## config.mk

```make
export PLATFORM = ihp-sg13g2
export DESIGN_NAME = multicycle_controller
export DESIGN_NICKNAME = d
export VERILOG_FILES = /design/src/rtl/ctrl_pkg.sv /design/src/rtl/mem_wait_timer.sv /design/src/rtl/multicycle_controller.sv
export SDC_FILE = /design/constraint.sdc
export NUM_CORES = 1
export LEC_CHECK = 0
export BUFFER_PORTS_ARGS = -buffer_cell sg13g2_buf_4
export CAP_MARGIN = 20
export CORE_AREA = 22 22 85 88
export CTS_CLUSTER_SIZE = 8
export DETAILED_ROUTE_END_ITERATION = 16
export DIE_AREA = 0 0 107 110
export PLACE_DENSITY = 0.7
export SLEW_MARGIN = 10
export SYNTH_ARGS = -nofsm -noshare
export SYNTH_HDL_FRONTEND = slang
export SYNTH_HIERARCHICAL = 1
export SYNTH_SLANG_ARGS = --single-unit
export TNS_END_PERCENT = 100
```

## constraint.sdc

```tcl
create_clock -name clk -period 2.31 [get_ports clk]
set_clock_uncertainty 0.15 [all_clocks]
set_input_delay 0 -clock clk [delete_from_list [all_inputs] [get_ports clk]]
set_output_delay 0 -clock clk [all_outputs]
set_load 0.01 [all_outputs]
```

## src/rtl/ctrl_pkg.sv

```systemverilog
// ctrl_pkg: opcodes, FSM state encoding and datapath mux/ALUOp codes shared by the multi-cycle controller
package ctrl_pkg;
  localparam logic [6:0] OP_R      = 7'b0110011;
  localparam logic [6:0] OP_I      = 7'b0010011;
  localparam logic [6:0] OP_LOAD   = 7'b0000011;
  localparam logic [6:0] OP_STORE  = 7'b0100011;
  localparam logic [6:0] OP_BRANCH = 7'b1100011;
  typedef enum logic [3:0] {
    IDLE, FETCH, DECODE, EXECR, EXECI, ALUWB, MEMADR, MEMRD, MEMWB, MEMWR, BEQ, FAULT
  } state_t;
  localparam logic [1:0] SRCA_PC     = 2'b00;
  localparam logic [1:0] SRCA_OLDPC  = 2'b01;
  localparam logic [1:0] SRCA_RS1    = 2'b10;
  localparam logic [1:0] SRCB_RS2    = 2'b00;
  localparam logic [1:0] SRCB_IMM    = 2'b01;
  localparam logic [1:0] SRCB_FOUR   = 2'b10;
  localparam logic [1:0] RES_ALUOUT  = 2'b00;
  localparam logic [1:0] RES_MEM     = 2'b01;
  localparam logic [1:0] RES_ALU     = 2'b10;
  localparam logic [1:0] ALUOP_ADD   = 2'b00;
  localparam logic [1:0] ALUOP_SUB   = 2'b01;
  localparam logic [1:0] ALUOP_FUNCT = 2'b10;
endpackage

```

## src/rtl/mem_wait_timer.sv

```systemverilog
// mem_wait_timer: counts consecutive not-ready memory cycles (clk, rst, clr, en in; timeout out when count==WAIT_MAX-1)
module mem_wait_timer #(
  parameter int WAIT_MAX = 15,
  parameter int CNT_W = 4
) (
  input  logic clk,
  input  logic rst,
  input  logic clr,
  input  logic en,
  output logic timeout
);
  logic [CNT_W-1:0] cnt;
  always_ff @(posedge clk) cnt <= (rst || clr) ? '0 : en ? cnt + CNT_W'(1) : cnt;
  assign timeout = cnt == CNT_W'(WAIT_MAX - 1);
endmodule

```

## src/rtl/multicycle_controller.sv

```systemverilog
// multicycle_controller: RV32I multi-cycle control FSM (clk/reset, Opcode/Zero/MemReady in; mux selects, enables, strobes, ALUOp, Fault/FaultCause out)
module multicycle_controller
  import ctrl_pkg::*;
#(
  parameter int OPCODE_W = 7,
  parameter int ALUOP_W = 2,
  parameter int WAIT_MAX = 15,
  parameter int CNT_W = 4
) (
  input  logic                clk,
  input  logic                reset,
  input  logic [OPCODE_W-1:0] Opcode,
  input  logic                Zero,
  input  logic                MemReady,
  output logic                PCWrite,
  output logic                IRWrite,
  output logic                AdrSrc,
  output logic [1:0]          ALUSrcA,
  output logic [1:0]          ALUSrcB,
  output logic [ALUOP_W-1:0]  ALUOp,
  output logic [1:0]          ResultSrc,
  output logic                RegWrite,
  output logic                MemRead,
  output logic                MemWrite,
  output logic                Fault,
  output logic                FaultCause
);
  state_t state, next;
  logic cause, timeout, mem_state;
  logic [1:0] aluop;
  assign mem_state = state inside {FETCH, MEMRD, MEMWR};
  mem_wait_timer #(.WAIT_MAX(WAIT_MAX), .CNT_W(CNT_W)) u_timer (
    .clk(clk),
    .rst(reset),
    .clr(!mem_state || MemReady),
    .en(!MemReady),
    .timeout(timeout)
  );
  always_comb begin
    next = state;
    case (state)
      IDLE: next = FETCH;
      FETCH, MEMRD, MEMWR: next = MemReady ? (state == FETCH ? DECODE : state == MEMRD ? MEMWB : FETCH)
                                           : timeout ? FAULT : state;
      DECODE: next = Opcode == OP_R ? EXECR : Opcode == OP_I ? EXECI
                   : (Opcode == OP_LOAD || Opcode == OP_STORE) ? MEMADR
                   : Opcode == OP_BRANCH ? BEQ : FAULT;
      EXECR, EXECI: next = ALUWB;
      MEMADR: next = Opcode == OP_LOAD ? MEMRD : MEMWR;
      FAULT: next = FAULT;
      default: next = FETCH;
    endcase
  end
  always_ff @(posedge clk) begin
    state <= reset ? IDLE : next;
    cause <= reset ? 1'b0 : (next == FAULT && state != FAULT) ? mem_state : cause;
  end
  always_comb begin
    {PCWrite, IRWrite, AdrSrc, RegWrite, MemRead, MemWrite} = '0;
    ALUSrcA = SRCA_PC;
    ALUSrcB = SRCB_RS2;
    aluop = ALUOP_ADD;
    ResultSrc = RES_ALUOUT;
    case (state)
      FETCH: begin MemRead = 1'b1; ALUSrcB = SRCB_FOUR; ResultSrc = RES_ALU; IRWrite = MemReady; PCWrite = MemReady; end
      DECODE: begin ALUSrcA = SRCA_OLDPC; ALUSrcB = SRCB_IMM; end
      EXECR: begin ALUSrcA = SRCA_RS1; aluop = ALUOP_FUNCT; end
      EXECI: begin ALUSrcA = SRCA_RS1; ALUSrcB = SRCB_IMM; aluop = ALUOP_FUNCT; end
      ALUWB: RegWrite = 1'b1;
      MEMADR: begin ALUSrcA = SRCA_RS1; ALUSrcB = SRCB_IMM; end
      MEMRD: begin MemRead = 1'b1; AdrSrc = 1'b1; end
      MEMWB: begin RegWrite = 1'b1; ResultSrc = RES_MEM; end
      MEMWR: begin MemWrite = 1'b1; AdrSrc = 1'b1; end
      BEQ: begin ALUSrcA = SRCA_RS1; aluop = ALUOP_SUB; PCWrite = Zero; end
      default: ;
    endcase
  end
  assign ALUOp = ALUOP_W'(aluop);
  assign Fault = state == FAULT;
  assign FaultCause = Fault && cause;
endmodule

```

## ihp-sg13g2_excerpts/config.mk

```make
# Some lines of ihp-sg13g2/config.mk
# A value set with ?= is a default, which the design's own settings replace.
export DONT_USE_CELLS += \
sg13g2_lgcp_1 \
sg13g2_sighold \
sg13g2_slgcp_1 \
sg13g2_dfrbp_2
export IO_PLACER_V ?= Metal2
export IO_PLACER_H ?= Metal3
export MIN_ROUTING_LAYER    ?= Metal2
export MAX_ROUTING_LAYER    ?= Metal5
```

## ihp-sg13g2_excerpts/tech.lef

```lef
# Some lines of ihp-sg13g2/lef/sg13g2_tech.lef
LAYER Metal1
  TYPE ROUTING ;
  DIRECTION HORIZONTAL ;
  PITCH 0.42 ;
  WIDTH 0.16 ;
END Metal1
LAYER Metal2
  TYPE ROUTING ;
  DIRECTION VERTICAL ;
  PITCH 0.48 ;
  WIDTH 0.20 ;
END Metal2
LAYER Metal3
  TYPE ROUTING ;
  DIRECTION HORIZONTAL ;
  PITCH 0.42 ;
  WIDTH 0.20 ;
END Metal3
LAYER Metal4
  TYPE ROUTING ;
  DIRECTION VERTICAL ;
  PITCH 0.48 ;
  WIDTH 0.20 ;
END Metal4
LAYER Metal5
  TYPE ROUTING ;
  DIRECTION HORIZONTAL ;
  PITCH 0.42 ;
  WIDTH 0.20 ;
END Metal5
# Some lines of ihp-sg13g2/lef/sg13g2_stdcell.lef
SITE CoreSite
  CLASS CORE ;
  SIZE 0.48 BY 3.78 ;
END CoreSite
```

## ihp-sg13g2_excerpts/setRC.tcl

```tcl
# Some lines of ihp-sg13g2/setRC.tcl
# Resistance in kohm and capacitance in pF, per um of wire. Final timing uses extracted values instead.
set_layer_rc -layer Metal2 -resistance 2.53519E-03 -capacitance 1.69121E-04
set_layer_rc -layer Metal3 -resistance 1.54329E-03 -capacitance 1.82832E-04
set_layer_rc -layer Metal4 -resistance 6.31424E-04 -capacitance 1.66454E-04
set_layer_rc -layer Metal5 -resistance 6.84051E-04 -capacitance 8.57431E-05
set_wire_rc -signal -resistance 2.07259E-03 -capacitance 1.73072E-04
set_wire_rc -clock -resistance 2.48603E-03 -capacitance 1.44812E-04
```

## ihp-sg13g2_excerpts/cells.lib

```liberty
/* Excerpt of the cell library that the flow read, with its values unchanged. Cells: for some kinds
   of gate, the type with the most instances after synthesis (run 1). Some cells of the worst setup
   path after synthesis (run 1) are included. Some of that path's arcs have their delay table, in
   full. Further tables are examples, with their first few index points only. Everything else is
   left out. */
/* ihp-sg13g2/lib/sg13g2_stdcell_typ_1p20V_25C.lib */
library (sg13g2_stdcell_typ_1p20V_25C) {
  delay_model : table_lookup;
  capacitive_load_unit (1,pf);
  leakage_power_unit : "1pW";
  time_unit : "1ns";
  voltage_unit : "1V";
  nom_temperature : 25;
  nom_voltage : 1.2;
  operating_conditions (sg13g2_stdcell_typ_1p20V_25C) {
    process : 1;
    temperature : 25;
    voltage : 1.2;
  }
  lu_table_template (TIMING_DELAY_7x7ds1) {
    variable_1 : input_net_transition;
    variable_2 : total_output_net_capacitance;
  }
  power_lut_template (passive_POWER_7x1ds1) {
    variable_1 : input_transition_time;
  }
  cell (sg13g2_a21oi_1) {
    area : 9.072;
    pin (Y) {
      direction : "output";
      function : "!((A1*A2)+B1)";
      max_capacitance : 0.3;
      timing () {
        related_pin : "A2";
        timing_sense : negative_unate;
        timing_type : combinational;
        cell_rise (TIMING_DELAY_7x7ds1) {
          index_1 ("0.0186, 0.0966, 0.174, 0.3294, 0.6408, 1.263, 2.5074");
          index_2 ("0.001, 0.0234, 0.039, 0.0648, 0.108, 0.18, 0.3");
          values ( \
            "0.0549455, 0.186451, 0.276798, 0.42621, 0.675843, 1.09195, 1.7847", \
            "0.0831245, 0.219637, 0.310125, 0.459486, 0.709508, 1.12567, 1.81979", \
            "0.100136, 0.247476, 0.338835, 0.488364, 0.738427, 1.15533, 1.84734", \
            "0.12236, 0.296557, 0.393826, 0.546295, 0.796906, 1.21322, 1.90683", \
            "0.149599, 0.375366, 0.487611, 0.654506, 0.914106, 1.33362, 2.02739", \
            "0.180584, 0.486707, 0.627909, 0.826543, 1.11728, 1.56075, 2.26428", \
            "0.221985, 0.635455, 0.826465, 1.08257, 1.43728, 1.94731, 2.70578" \
          );
        }
      }
    }
    pin (A1) {
      direction : "input";
      capacitance : 0.00301392;
    }
    pin (A2) {
      direction : "input";
      capacitance : 0.00304949;
    }
    pin (B1) {
      direction : "input";
      capacitance : 0.00287829;
    }
  }
  cell (sg13g2_dfrbpq_1) {
    area : 48.9888;
    cell_leakage_power : 510.516;
    pin (Q) {
      direction : "output";
      function : "IQ";
      max_capacitance : 0.3;
      timing () {
        related_pin : "CLK";
        timing_sense : non_unate;
        timing_type : rising_edge;
        cell_fall (TIMING_DELAY_7x7ds1) {
          index_1 ("0.0186, 0.0966, 0.174, 0.3294, 0.6408, 1.263, 2.5074");
          index_2 ("0.001, 0.0234, 0.039, 0.0648, 0.108, 0.18, 0.3");
          values ( \
            "0.154285, 0.209118, 0.243731, 0.300859, 0.396453, 0.555453, 0.820278", \
            "0.191894, 0.246853, 0.281603, 0.338701, 0.434144, 0.593605, 0.857955", \
            "0.217177, 0.272107, 0.306819, 0.363899, 0.459339, 0.618299, 0.883161", \
            "0.253708, 0.308658, 0.343414, 0.400468, 0.495945, 0.654813, 0.919667", \
            "0.304544, 0.359502, 0.394272, 0.451322, 0.546755, 0.705678, 0.97054", \
            "0.373717, 0.428682, 0.463415, 0.520528, 0.615938, 0.774976, 1.03977", \
            "0.460282, 0.51517, 0.549932, 0.607023, 0.702482, 0.861511, 1.12629" \
          );
        }
      }
    }
    pin (CLK) {
      direction : "input";
      capacitance : 0.00276968;
      internal_power () {
        rise_power (passive_POWER_7x1ds1) {
          index_1 ("0.0186, 0.0966, 0.174");
          values ( \
            "0.0110468, 0.0106605, 0.0106869" \
          );
        }
      }
    }
    pin (D) {
      direction : "input";
      capacitance : 0.00141962;
    }
    pin (RESET_B) {
      direction : "input";
      capacitance : 0.00508666;
    }
    ff (IQ,IQN) {
      clear : "RESET_B'";
      clocked_on : "CLK";
      next_state : "D";
    }
  }
  cell (sg13g2_mux2_1) {
    area : 18.144;
    pin (X) {
      direction : "output";
      function : "(!S*A0)+(S*A1)";
      max_capacitance : 0.3;
      timing () {
        related_pin : "A0";
        timing_sense : positive_unate;
        timing_type : combinational;
        cell_rise (TIMING_DELAY_7x7ds1) {
          index_1 ("0.0186, 0.0966, 0.174, 0.3294, 0.6408, 1.263, 2.5074");
          index_2 ("0.001, 0.0234, 0.039, 0.0648, 0.108, 0.18, 0.3");
          values ( \
            "0.0777625, 0.147273, 0.190965, 0.26268, 0.382368, 0.581847, 0.913768", \
            "0.112718, 0.182556, 0.226343, 0.298075, 0.417865, 0.617136, 0.948978", \
            "0.136505, 0.207222, 0.25115, 0.32316, 0.442973, 0.642231, 0.974335", \
            "0.170835, 0.242963, 0.286643, 0.35909, 0.479003, 0.678387, 1.01013", \
            "0.218396, 0.296652, 0.339802, 0.411553, 0.53116, 0.730301, 1.06282", \
            "0.278558, 0.370748, 0.41202, 0.483438, 0.602774, 0.802315, 1.13396", \
            "0.350312, 0.463567, 0.511556, 0.583101, 0.703297, 0.902573, 1.23461" \
          );
        }
      }
    }
    pin (A0) {
      direction : "input";
      capacitance : 0.00278055;
    }
    pin (A1) {
      direction : "input";
      capacitance : 0.00288461;
    }
    pin (S) {
      direction : "input";
      capacitance : 0.00505031;
    }
  }
  cell (sg13g2_nand2b_1) {
    area : 9.072;
    cell_leakage_power : 128.618;
    pin (Y) {
      direction : "output";
      function : "!(!A_N*B)";
      max_capacitance : 0.3;
    }
    pin (A_N) {
      direction : "input";
      capacitance : 0.00224218;
    }
    pin (B) {
      direction : "input";
      capacitance : 0.00302537;
    }
  }
  cell (sg13g2_nor2_1) {
    area : 7.2576;
    cell_leakage_power : 82.9235;
    pin (Y) {
      direction : "output";
      function : "!(A+B)";
      max_capacitance : 0.3;
    }
    pin (A) {
      direction : "input";
      capacitance : 0.00304068;
    }
    pin (B) {
      direction : "input";
      capacitance : 0.00291906;
    }
  }
  cell (sg13g2_o21ai_1) {
    area : 9.072;
    cell_leakage_power : 126.64;
    pin (Y) {
      direction : "output";
      function : "!((A1+A2)*B1)";
      max_capacitance : 0.3;
    }
    pin (A1) {
      direction : "input";
      capacitance : 0.00337155;
    }
    pin (A2) {
      direction : "input";
      capacitance : 0.0033406;
    }
    pin (B1) {
      direction : "input";
      capacitance : 0.00320963;
    }
  }
}
```

-- Yosys cells after proc, flatten, opt, wreduce, memory -nomap -nowiden
Cells that the tools add are included.
W data, S select, Z words.
- register bits after elaboration: 9
- input bits: 11
- output and inout port bits: 16
- word-level logic and storage cells: 57
- add/sub/neg operators: 1
- equality and inequality tests: 19
- multiplexer cells: 20
- reductions and logical operators: 14
- operators by type and width (kind ; count):
    $mux W4 ; 8
    $eq A4 B4 Y1 const B ; 6
    $pmux W4 S5 ; 1
    $eq A4 B3 Y1 const B ; 4
    $pmux W2 S2 ; 4
    $eq A7 B6 Y1 const B ; 2
    $eq A4 B2 Y1 const B ; 2
    $reduce_or A2 Y1 ; 4
    $eq A7 B2 Y1 const B ; 1
    $eq A7 B5 Y1 const B ; 1
    $eq A7 B7 Y1 const B ; 1
    $mux W1 ; 6
    $reduce_or A3 Y1 ; 2
    $add A4 B1 Y4 const B ; 1
    $eq A4 B1 Y1 const B ; 1
    $ne A4 B4 Y1 const B ; 1
    $reduce_or A4 Y1 ; 1
    $logic_or A1 B1 Y1 ; 3
    $reduce_bool A3 Y1 ; 1
    $logic_and A1 B1 Y1 ; 2
    $pmux W1 S2 ; 1
    $logic_not A1 Y1 ; 1

-- Longest topological paths before layout
Gate-level depths: netlist (run 1).
- word-level depth: 8
- mapped depth: 8
- mapped depth without buffers: 8

-- Modules after synthesis
The synthesis (run 1) kept the hierarchy.
- by module, submodules not included (module ; instances ; cells an instance ; area each (µm²) ; seq. area each (µm²)):
    multicycle_controller ; 1 ; 92 ; 1103.0 ; 244.9
    mem_wait_timer ; 1 ; 18 ; 352.0 ; 196.0

-- Least setup slack after synthesis (run 1)
No wires, ideal clock.
- path type: reg-to-reg
- start: register u_timer.cnt[0]
- end: register cause
- library setup time: 0.122 ns
- arrival time: 0.977 ns
- required time: 2.038 ns
- path slack: 1.061 ns
- cell stages (with the launch flop): 9
- buffers on the path: 0
- period minus slack after synthesis: 1.249 ns
- path through: dfrbpq_1 inv_1 and4_1 nand2b_1 a21oi_1 mux2_1 a22oi_1 nor3_2 mux2_1
- longest elaborated chain between the ends: 6
- ends and longest elaborated chain (item ; line ; RTL):
    start: declaration ; mem_wait_timer.sv:12 ; logic [CNT_W-1:0] cnt;
    start signal: assignment ; mem_wait_timer.sv:13 ; always_ff @(posedge clk) cnt <= (rst || clr) ? '0 : en ? cnt + CNT_W'(1) : cnt;
    $eq A4 B4 Y1 ; mem_wait_timer.sv:14 ; assign timeout = cnt == CNT_W'(WAIT_MAX - 1);
    net timeout ; multicycle_controller.sv:29 ; logic cause, timeout, mem_state;
    $mux W4 ; multicycle_controller.sv:44 ; : timeout ? FAULT : state;
    $mux W4 ; multicycle_controller.sv:43 ; FETCH, MEMRD, MEMWR: next = MemReady ? (state == FETCH ? DECODE : state == MEMRD ? MEMWB : FETCH)
    $pmux W4 S5 ; multicycle_controller.sv:41 ; case (state)
    $eq A4 B4 Y1 ; multicycle_controller.sv:56 ; cause <= reset ? 1'b0 : (next == FAULT && state != FAULT) ? mem_state : cause;
    $logic_and A1 B1 Y1 ; multicycle_controller.sv:56 ;
    end signal: assignment ; multicycle_controller.sv:56 ;
    end: declaration ; multicycle_controller.sv:29 ;
The timed path passes the listed nets, and every way through them passes these cells.
A chain may end at the register's enable or synchronous reset.

-- Worst setup path in the final report (run 1)
- start: register state[1]
- end: register state[2]
- longest elaborated chain between the ends: 4
- elaborated cells between the ends (all ways): 13
- classes of those cells: eq/ne (8); mux (3); reduce/logical (2)
- ends and longest elaborated chain (item ; line ; RTL):
    start: declaration ; multicycle_controller.sv:28 ; state_t state, next;
    start signal: assignment ; multicycle_controller.sv:55 ; state <= reset ? IDLE : next;
    $eq A4 B1 Y1 ; multicycle_controller.sv:41, multicycle_controller.sv:43 ;
    $mux W4 (2 in a row) ; multicycle_controller.sv:43 ;
    $pmux W4 S5 * ; multicycle_controller.sv:41 ;
Every way passes the cells marked *; elsewhere a longest branch is shown, timed or not.

-- Use of the excerpt's cells after synthesis (run 1)
- instances and area (library cell ; count ; area of all instances (µm²)):
    nor2_1 ; 14 ; 101.6
    dfrbpq_1 ; 9 ; 440.9
    nand2b_1 ; 9 ; 81.6
    o21ai_1 ; 8 ; 72.6
    a21oi_1 ; 7 ; 63.5
    mux2_1 ; 4 ; 72.6
    other types (23) ; 59 ; 622.2
    total ; 110 ; 1455.0

-- Slew, load and delay along the worst setup path after synthesis (run 1)
No wires, ideal clock.
- path type: reg-to-reg
- clock arrival at the launching flip-flop: 0.0000 ns
- arc by arc (library cell ; timing arc ; transitions ; input transition (ns) ; fanout ; load (pF) ; cell delay (ns)):
    dfrbpq_1 ; CLK -> Q ; rise -> fall ; 0.0000 ; 5 ; 0.0166 ; 0.1834
    inv_1 ; A -> Y ; fall -> rise ; 0.0591 ; 1 ; 0.0025 ; 0.0358
    and4_1 ; B -> X ; rise -> rise ; 0.0271 ; 3 ; 0.0102 ; 0.1650
    nand2b_1 ; B -> Y ; rise -> fall ; 0.0664 ; 1 ; 0.0030 ; 0.0613
    a21oi_1 ; A2 -> Y ; fall -> rise ; 0.0374 ; 1 ; 0.0028 ; 0.0725
    mux2_1 ; A0 -> X ; rise -> rise ; 0.0521 ; 1 ; 0.0032 ; 0.0994
    a22oi_1 ; A2 -> Y ; rise -> fall ; 0.0344 ; 2 ; 0.0087 ; 0.0875
    nor3_2 ; A -> Y ; fall -> rise ; 0.0768 ; 1 ; 0.0051 ; 0.1070
    mux2_1 ; S -> X ; rise -> fall ; 0.0783 ; 1 ; 0.0014 ; 0.1654
- arrival time: 0.9773 ns
- required time: 2.0384 ns
- path slack: 1.0610 ns

==> run_results.csv, run 1 <==
group,metric,value,unit
run_status,status,"complete, no violations",
synthesis,yosys.cell_types.count,29,
routing,avgRoutedWirePerCell,20.86,µm
power_and_ir_drop,ir_worst_vdd,0.001593,V
worst_setup_path,crit_path_start_kind,"flip-flop",
clocking,clkSlewWorstSetupHoldPaths,0.06,ns
routing,drt_iter0_markers,45,
floorplanning,core,0.004041,mm²
timing,worst_slew_pin_slew,0.2167,ns
timing,drv_fanout,0,
power_and_ir_drop,p_comb_share,22.0,%
timing,setup-violations-final,0,
clocking,root_buffer,"buf_2",
power_and_ir_drop,p_int,0.0002824,W
placement,pre_cts_slack,0.8157,ns
power_and_ir_drop,seqPwrFrac,61.4,%
placement,placed_area,0.001843,mm²
clocking,insertion_delay,0.16,ns
min_path,whs_path_depth,5,
timing,slew_violations,0,
routing,wl,3.129,mm
placement,port_buffers,26,
synthesis,synth.area.mux_share,4.988,%
timing,post-route-min-period,1.524,ns
timing,finalHoldWorstSlack,0.08039,ns
floorplanning,nWellTaps,0,
worst_setup_path,worst-setup-path-type,"reg2reg",
layout,antenna_cells,0,
clocking,numCtsBuffers,3,
routing,drt_first_pass_iters,4,
worst_setup_path,r2r_slack,0.79,ns
synthesis,ys_warn_count,4,
layout,drive_gt1_share,24.00,%
power_and_ir_drop,p_sw_share,20.45,%
floorplanning,io_pins,27,
timing,clock.fmax,656.2,MHz
power_and_ir_drop,power_switching,0.00007266,W
placement,dp_hpwl,2.631,mm
synthesis,syn_area,0.001455,mm²
worst_setup_path,cp-end-kind,"flip-flop",
routing,via_per_inst,5.460,
layout,final_nets,162,
synthesis,synth_compound_area_share,13.21,%
global_route,antenna_found_initial,0,
synthesis,synth_comb_area_leader,"simple AND/OR/NAND/NOR gates",
power_and_ir_drop,power_density,184.5,mW/mm²
clocking,post_cts_resized,0,
min_path,min_path_type,"in2reg",
clocking,clk_path_buf_depth,2,
timing,period_share,65.97,%
worst_setup_path,crit_start,"state[1]",
min_path,holdPathEnd,"state[3]",
worst_setup_path,crit_fanout,7,
clocking,cts_sinks,9,
power_and_ir_drop,leakagePower,141.1,nW
clocking,htreeDepth,1,
timing,maxSlewHeadroom,91.36,%
placement,gp_congestion,0.4804,
synthesis,yosys_most_used_dff,"dfrbpq_1",
global_route,grt_pass1_wl,5.025,mm
timing,hold_viol_final,0,
global_route,grt_use_total,3.828,%
routing,drcViolationCount,0,
clocking,cts_tree,"done",
layout,final_cell_mix,"buf_4, nor2_1, nand2b_1, dfrbpq_1, tiehi",
synthesis,avgSynthCellArea,13.23,µm²
floorplanning,die_x,107,µm
routing,drtAntennaViolNets,0,
layout,final_area,0.001925,mm²
routing,metal4_length,28,µm
floorplanning,die-area,0.01177,mm²
global_route,grt_max_degree,9,
power_and_ir_drop,clockPowerShare,16.5,%
worst_setup_path,timing.rr.start,"state[1]",
routing,metal2_length,1.818,mm
worst_setup_path,cp.arrival,1.42,ns
routing,wl_metal3,1.283,mm
floorplanning,row_count,17,
layout,fillers,257,
synthesis,synthSimpleGateAreaFrac,37.04,%
timing,fin_ws,0.7861,ns
worst_setup_path,r2r_cells,7,
synthesis,synth_seq_area_share,30.30,%
layout,layout_commonest_cell,"buf_4",
floorplanning,die_y,110,µm
layout,area_delta_synth_final,32.29,%
timing,rsz0062_at_grt,"false",
clocking,cts_setup_buffers,0,
timing,tns,0,ns
global_route,grt_pass1_vias,831,
worst_setup_path,required,2.20,ns
job,drv_cap,0,
synthesis,synth_cells,110,
floorplanning,start_util,36.01,%
routing,num_vias,819,
synthesis,synth_xor_area_share,4.988,%
min_path,hp-start,"Opcode[6]",
synthesis,synth-seq-cells,9,
global_route,grt_overflow_total,0,
worst_setup_path,r2r-end,"state[2]",
[kinds of logic (layout without fill, tap and decap cells)]
logic type | after synthesis | after routing
AO/OA/AOI/OAI | 20 | 20
XOR/XNOR | 5 | 5
buffers and inverters | 13 | 46
flip-flops | 9 | 9
multiplexers | 4 | 4
other | 2 | 9
AND/OR/NAND/NOR | 57 | 57
[cells in the mapped netlist (4+ instances only)]
master,instances,area [µm²]
nand2b_1,9,81.65
mux2_1,4,72.58
nand2_1,7,50.80
inv_1,6,32.66
buf_2,4,36.29
o21ai_1,8,72.58
dfrbpq_1,9,440.9
nor2_1,14,101.6
nor3_1,6,54.43
nor2b_1,4,36.29
a22oi_1,4,43.39
xor2_1,4,58.06
a21oi_1,7,63.50
[power by group through the flow]
| stage | clock network (W) | logic [W] | registers (W) |
|---|---|---|---|
| after detailed placement | 0 | 0.0000758 | 0.000222 |
| after global routing | 0.0000667 | 0.0000866 | 0.000218 |
| after CTS | 0.0000616 | 0.0000788 | 0.000218 |
| final | 0.0000588 | 0.0000782 | 0.000218 |
| after floorplan | 0 | 0.0000451 | 0.000220 |
| after global placement | 0 | 0.0000752 | 0.000222 |
[area by class of cell]
cell class,count,area (µm²),area share [%]
clock inverter,1,5.443,0.2828
inverter,6,32.66,1.697
tie,9,65.32,3.393
multi-input combinational,86,876.4,45.52
timing repair buffer,36,477.2,24.79
sequential,9,440.9,22.90
clock buffer,3,27.22,1.414
[per-layer routing]
layer	vias to the layer above	track usage (%)	part of all wire, %
Metal2	367	10.09	58
Metal3	9	5.701	41
Metal1	443	-	-
Metal4	0	0	0.89
Metal5	-	0	0
[worst max-delay path by stage]
stage	slack, ns	endpoint	cells after the start
floorplan	1.06	cause	8
global placement	0.84	cause	8
detailed placement	0.82	cause	8
CTS	0.78	u_timer/cnt[1]	6
global route	0.66	u_timer/cnt[1]	6
finish	0.79	state[2]	7
[worst max-delay path, stage by stage, from the launching register on]
cell,delay [ns]
dfrbpq_1,0.28
buf_1,0.18
nand2_1,0.13
nand2b_1,0.11
a21oi_1,0.10
a21oi_1,0.05
nor2_1,0.06
dlygate4sd3_1,0.37
[sequential cells by signal, indices dropped and copies added (netlist names)]
register / flops
cause: 1
state: 4
u_timer/cnt: 4
[stage by stage]
step                total power (W)  instances  utilization (%)
floorplan                 0.0002650        117                -
global placement          0.0002968        143            45.62
detailed placement        0.0002974        143            45.62
CTS                       0.0003585        150            47.64
global route              0.0003716        150            47.64
finish                    0.0003552        150            47.64
[timing repair]
item,CTS,global route
endpoints found under the setup margin,0,0
hold buffers,3,0
endpoints found under the hold margin,8,0
Note: power is estimated with default switching activity, not from simulation.
==> run 2, diff against run 1 <==
- clock period: 2.31 -> 1.5 ns (I/O delays scaled with it)
==> run_results.csv, run 2 (synthesis gave the netlist of run 1 again) <==
group,metric,value,unit
run_status,status,"complete, no violations",
routing,drtAntennaViolNets,0,
routing,wl_metal3,1.301,mm
timing,worst_slew_pin_slew,0.2147,ns
worst_setup_path,cp.arrival,1.28,ns
worst_setup_path,r2r_slack,0.13,ns
min_path,holdPathEnd,"state[2]",
layout,fillers,264,
routing,avgRoutedWirePerCell,22.17,µm
layout,layout_commonest_cell,"buf_4",
worst_setup_path,r2r-end,"cause",
worst_setup_path,timing.rr.start,"u_timer/cnt[0]",
layout,drive_gt1_share,23.87,%
global_route,grt_overflow_total,0,
layout,ff_latch_area,440.9,µm²
layout,antenna_cells,0,
placement,dp_hpwl,2.815,mm
routing,maxUsedRoutingLayer,"Metal4",
global_route,antenna_found_initial,0,
floorplanning,die_x,107,µm
global_route,grt_pass1_wl,5.162,mm
clocking,htreeDepth,1,
timing,period_share,91.42,%
placement,gp_congestion,0.4743,
min_path,hp-start,"Opcode[5]",
timing,rsz0062_at_grt,"false",
placement,placed_area,0.001867,mm²
timing,clock.fmax,729.2,MHz
routing,via_per_inst,5.413,
routing,drcViolationCount,0,
placement,port_buffers,26,
floorplanning,die_y,110,µm
worst_setup_path,cp-end-kind,"flip-flop",
global_route,grt_pass1_vias,808,
timing,setup-violations-final,0,
floorplanning,core,0.004041,mm²
timing,post-route-min-period,1.371,ns
layout,final_nets,167,
layout,area_delta_synth_final,36.16,%
timing,hold_viol_final,0,
floorplanning,nWellTaps,0,
worst_setup_path,crit_path_start_kind,"flip-flop",
routing,drt_iter0_markers,37,
power_and_ir_drop,leakagePower,136.8,nW
clocking,cts_sinks,9,
worst_setup_path,worst-setup-path-type,"reg2reg",
clocking,cts_setup_buffers,0,
layout,reg_top3,"state: 4 flops, u_timer/cnt: 4 flops, cause: 1 flops",
clocking,clk_path_buf_depth,2,
clocking,clkSlewWorstSetupHoldPaths,0.06,ns
clocking,cts_tree,"done",
clocking,post_cts_resized,0,
routing,wl,3.437,mm
timing,slew_violations,0,
timing,tns,0,ns
global_route,grt_use_total,4.043,%
routing,metal4_length,31,µm
clocking,root_buffer,"buf_2",
layout,final_area,0.001981,mm²
power_and_ir_drop,power_density,282.7,mW/mm²
worst_setup_path,r2r_cells,8,
timing,maxSlewHeadroom,91.44,%
worst_setup_path,crit_fanout,5,
min_path,min_path_type,"in2reg",
power_and_ir_drop,ir_worst_vdd,0.001371,V
routing,num_vias,839,
clocking,numCtsBuffers,3,
floorplanning,start_util,36.01,%
timing,drv_fanout,0,
routing,metal2_length,2.105,mm
layout,multi_input_area,876.4,µm²
min_path,whs_path_depth,5,
clocking,insertion_delay,0.16,ns
worst_setup_path,required,1.41,ns
global_route,grt_max_degree,9,
floorplanning,row_count,17,
floorplanning,die-area,0.01177,mm²
job,drv_cap,0,
floorplanning,io_pins,27,
routing,drt_first_pass_iters,4,
layout,final_cell_mix,"buf_4, nor2_1",
## run 2: cell types whose count changed in the layout (fill, tap and decap cells not counted)
cell	delta
buf_1	+2
buf_2	+1
dlygate4sd3_1	+2
## run 2: power breakdown
group | switching [W] | internal (W)
Sequential | 0.00000663 | 0.000330
Combinational | 0.0000600 | 0.0000668
Clock | 0.0000549 | 0.0000418
## run 2: what timing repair did
action,4_1_cts,5_1_grt
hold endpoints to repair,7,0
endpoints found under the setup margin,0,0
hold buffers,5,0
## run 2: how the worst max path moves through the flow
stage | startpoint | to | slack, ns | depth (start not counted)
finish | u_timer/cnt[0] | cause | 0.13 | 8
global placement | state[0] | cause | 0.19 | 6
global route | u_timer/cnt[0] | cause | 0.01 | 8
CTS | u_timer/cnt[0] | cause | 0.13 | 8
floorplan | u_timer/cnt[0] | cause | 0.25 | 8
detailed placement | u_timer/cnt[0] | cause | 0.15 | 8
## run 2: per-stage QoR
step                      instances  utilization [%]  total power, W  hold slack, ns  worst slack, ns
final                           155            49.03       0.0005601         0.04010           0.1286
after global routing            155            49.03       0.0005849         0.05991          0.01003
after CTS                       155            49.03       0.0005638         0.04327           0.1291
after detailed placement        146            46.21       0.0004617         0.01137           0.1487
after global placement          146            46.21       0.0004583        0.003566           0.1922
after floorplan                 117                -       0.0004081        -0.09722           0.2510
## run 2: metal layers
metal | vias up | track usage [%]
Metal1 | 454 | -
Metal4 | 0 | 0
Metal5 | - | 0
Metal3 | 14 | 5.255
Metal2 | 371 | 11.64
## run 2: layout make-up
| class | instances | share of cell area, % |
|---|---|---|
| inverter | 6 | 1.648 |
| clock buffer | 3 | 1.374 |
| tie | 9 | 3.297 |
| timing repair buffer | 41 | 26.92 |
| sequential | 9 | 22.25 |
| clock inverter | 1 | 0.2747 |
| multi-input combinational | 86 | 44.23 |
## run 2: critical path: stages, from the launching register on
cell and delay (ns):
dfrbpq_1 0.23, inv_1 0.04, and4_1 0.18, nand2b_1 0.07, a21oi_1 0.09, mux2_1 0.11
a22oi_1 0.10, nor3_2 0.12, mux2_1 0.17
==> run 3, diff against run 2 <==
- PLACE_DENSITY: 0.7 -> 0.69
- SYNTH_HIERARCHICAL: 1 -> unset
==> run_results.csv, run 3 <==
group,metric,value,unit
global_route,grt_pass1_vias,823,
timing,fin_ws,0.1541,ns
synthesis,syn_area,0.001426,mm²
floorplanning,die-area,0.01177,mm²
worst_setup_path,path_cells,"buf_2 -> nand2_1 -> nor2_2 -> a221oi_1 -> o21ai_1 -> nand4_1 -> mux2_1",
worst_setup_path,crit_path_start_kind,"flip-flop",
timing,clock.fmax,743.0,MHz
clocking,cts_tree,"done",
layout,final_area,0.001905,mm²
floorplanning,die_y,110,µm
layout,area_delta_synth_final,33.59,%
layout,final_nets,161,
timing,maxSlewHeadroom,90.44,%
worst_setup_path,required,1.40,ns
clocking,clkSlewWorstSetupHoldPaths,0.06,ns
timing,setup-violations-final,0,
layout,final_cell_mix,"buf_4, nor2_1, dfrbpq_1, tiehi, a21oi_1",
clocking,cts_sinks,9,
timing,drv_fanout,0,
synthesis,synth-seq-cells,9,
layout,layout_commonest_cell,"buf_4",
timing,worst_slew_pin_slew,0.2397,ns
clocking,root_buffer,"buf_2",
timing,post-route-min-period,1.346,ns
routing,via_per_inst,5.383,
synthesis,yosys.cell_types.count,35,
placement,gp_congestion,0.4925,
synthesis,yosysTopAreaCellShare,30.92,%
synthesis,avgSynthCellArea,13.20,µm²
timing,slew_violations,0,
global_route,grt_use_total,3.990,%
power_and_ir_drop,ir_worst_vdd,0.001999,V
floorplanning,row_count,17,
synthesis,synth_cells,108,
synthesis,ys_top_cells_by_area,"dfrbpq_1, nor2_1, a21oi_1, nor2b_1, o21ai_1",
clocking,clk_path_buf_depth,2,
synthesis,ys_warn_count,1,
placement,pre_cts_slack,0.1127,ns
routing,metal4_length,35,µm
layout,antenna_cells,0,
synthesis,synth_top_cell_by_area,"dfrbpq_1",
synthesis,synth.most_common_cell,"nor2_1",
job,drv_cap,0,
global_route,antenna_found_initial,0,
placement,placed_area,0.001805,mm²
timing,hold_viol_final,0,
placement,port_buffers,26,
layout,drive_gt1_share,26.17,%
layout,reg_top3,"state: 4 flops, u_timer.cnt: 4 flops, cause: 1 flops",
run_status,status,"complete, no violations",
clocking,insertion_delay,0.16,ns
global_route,grt_max_degree,9,
clocking,htreeDepth,1,
placement,dp_hpwl,2.765,mm
worst_setup_path,crit_fanout,8,
power_and_ir_drop,leakagePower,142.2,nW
routing,drt_iter0_markers,54,
global_route,grt_overflow_total,0,
routing,wl_metal3,1.340,mm
timing,period_share,89.72,%
worst_setup_path,path_buf_inv,1,
min_path,min_path_type,"in2reg",
floorplanning,start_util,35.29,%
worst_setup_path,cp.arrival,1.24,ns
timing,rsz0062_at_grt,"false",
worst_setup_path,cp_slowest_cell,"dfrbpq_1",
timing,tns,0,ns
worst_setup_path,cp_top_family,"simple AND/OR/NAND/NOR gates",
routing,drtAntennaViolNets,0,
routing,drcViolationCount,0,
synthesis,synth_seq_area_share,30.92,%
layout,final_util,47.15,%
clocking,numCtsBuffers,3,
routing,drt_first_pass_iters,4,
worst_setup_path,cpPeakStageDelay,0.23,ns
floorplanning,die_x,107,µm
global_route,grt_pass1_wl,5.119,mm
routing,avgRoutedWirePerCell,22.05,µm
floorplanning,nWellTaps,0,
floorplanning,io_pins,27,
routing,num_vias,802,
power_and_ir_drop,power_density,291.8,mW/mm²
synthesis,yosys_most_used_dff,"dfrbpq_1",
worst_setup_path,worst-setup-path-type,"reg2reg",
routing,metal2_length,1.911,mm
worst_setup_path,r2r_slack,0.15,ns
routing,wl,3.286,mm
clocking,cts_setup_buffers,0,
worst_setup_path,cp-end-kind,"flip-flop",
floorplanning,core,0.004041,mm²
synthesis,netlist_top_cells_count,"nor2_1, dfrbpq_1, a21oi_1",
[run 3: cell types whose count changed after synthesis, moves of 3 or more]
cell | before | now
nor2_1 | 14 | 17
nand2b_1 | 9 | 3
nor3_2 | 3 | 0
a22oi_1 | 4 | 1
or2_1 | 1 | 4
buf_2 | 4 | 1
[run 3: kinds of logic after synthesis]
group | after synthesis | synth area share, %
other | 1 | 0.5089
XOR/XNOR | 3 | 3.054
AND/OR/NAND/NOR | 60 | 38.42
multiplexers | 2 | 2.545
buffers and inverters | 12 | 9.161
AO/OA/AOI/OAI | 21 | 15.39
flip-flops | 9 | 30.92
[run 3: worst register-to-register path, stage delays in order, from the launching register on]
cell	delay, ns
dfrbpq_1	0.23
buf_2	0.14
nand2_1	0.11
nor2_2	0.14
a221oi_1	0.08
o21ai_1	0.08
nand4_1	0.15
mux2_1	0.16
[run 3: final timing paths]
path | startpoint | end | cells past startpoint
worst max-delay path | state[1] | cause | 7
worst min-delay path | Opcode[4] | state[2] | 5
worst max register to register | state[1] | cause | 7
worst min register to register | u_timer.cnt[0] | u_timer.cnt[0] | 1
[run 3: final cells by class]
type	instances	area (µm²)
Clock buffer	3	27.22
Inverter	6	38.10
Clock inverter	1	5.443
Sequential cell	9	440.9
Multi-Input combinational cell	86	847.3
Fill cell	262	2136
Tie cell	9	65.32
Timing Repair Buffer	35	480.8
[run 3: metal layers]
layer   GRT usage [%]  part of all wire [%]  vias to the layer above
Metal5              0                     0                        -
Metal4              0                   1.1                        0
Metal3          6.115                    41                       14
Metal2          10.29                    58                      348
Metal1              -                     -                      440
[run 3: power by group]
group / internal, W / switching [W] / total [W]
clock network: 0.0000418 / 0.0000555 / 0.0000975
logic: 0.0000626 / 0.0000580 / 0.000121
registers: 0.000331 / 0.00000689 / 0.000338
[run 3: timing repair]
item | 4_1_cts | 5_1_grt
hold buffers | 4 | 0
resized for setup | 0 | 1
endpoints found under the setup margin | 0 | 1
endpoints found under the hold margin | 7 | 0
[run 3: stage by stage]
step / power [W] / instances / hold WS (ns)
after floorplan: 0.0004096 / 116 / -0.09728
after global placement: 0.0004577 / 141 / 0.01175
after detailed placement: 0.0004593 / 141 / 0.01497
after CTS: 0.0005583 / 149 / 0.02747
after global routing: 0.0005835 / 149 / 0.03264
final: 0.0005559 / 149 / 0.02913
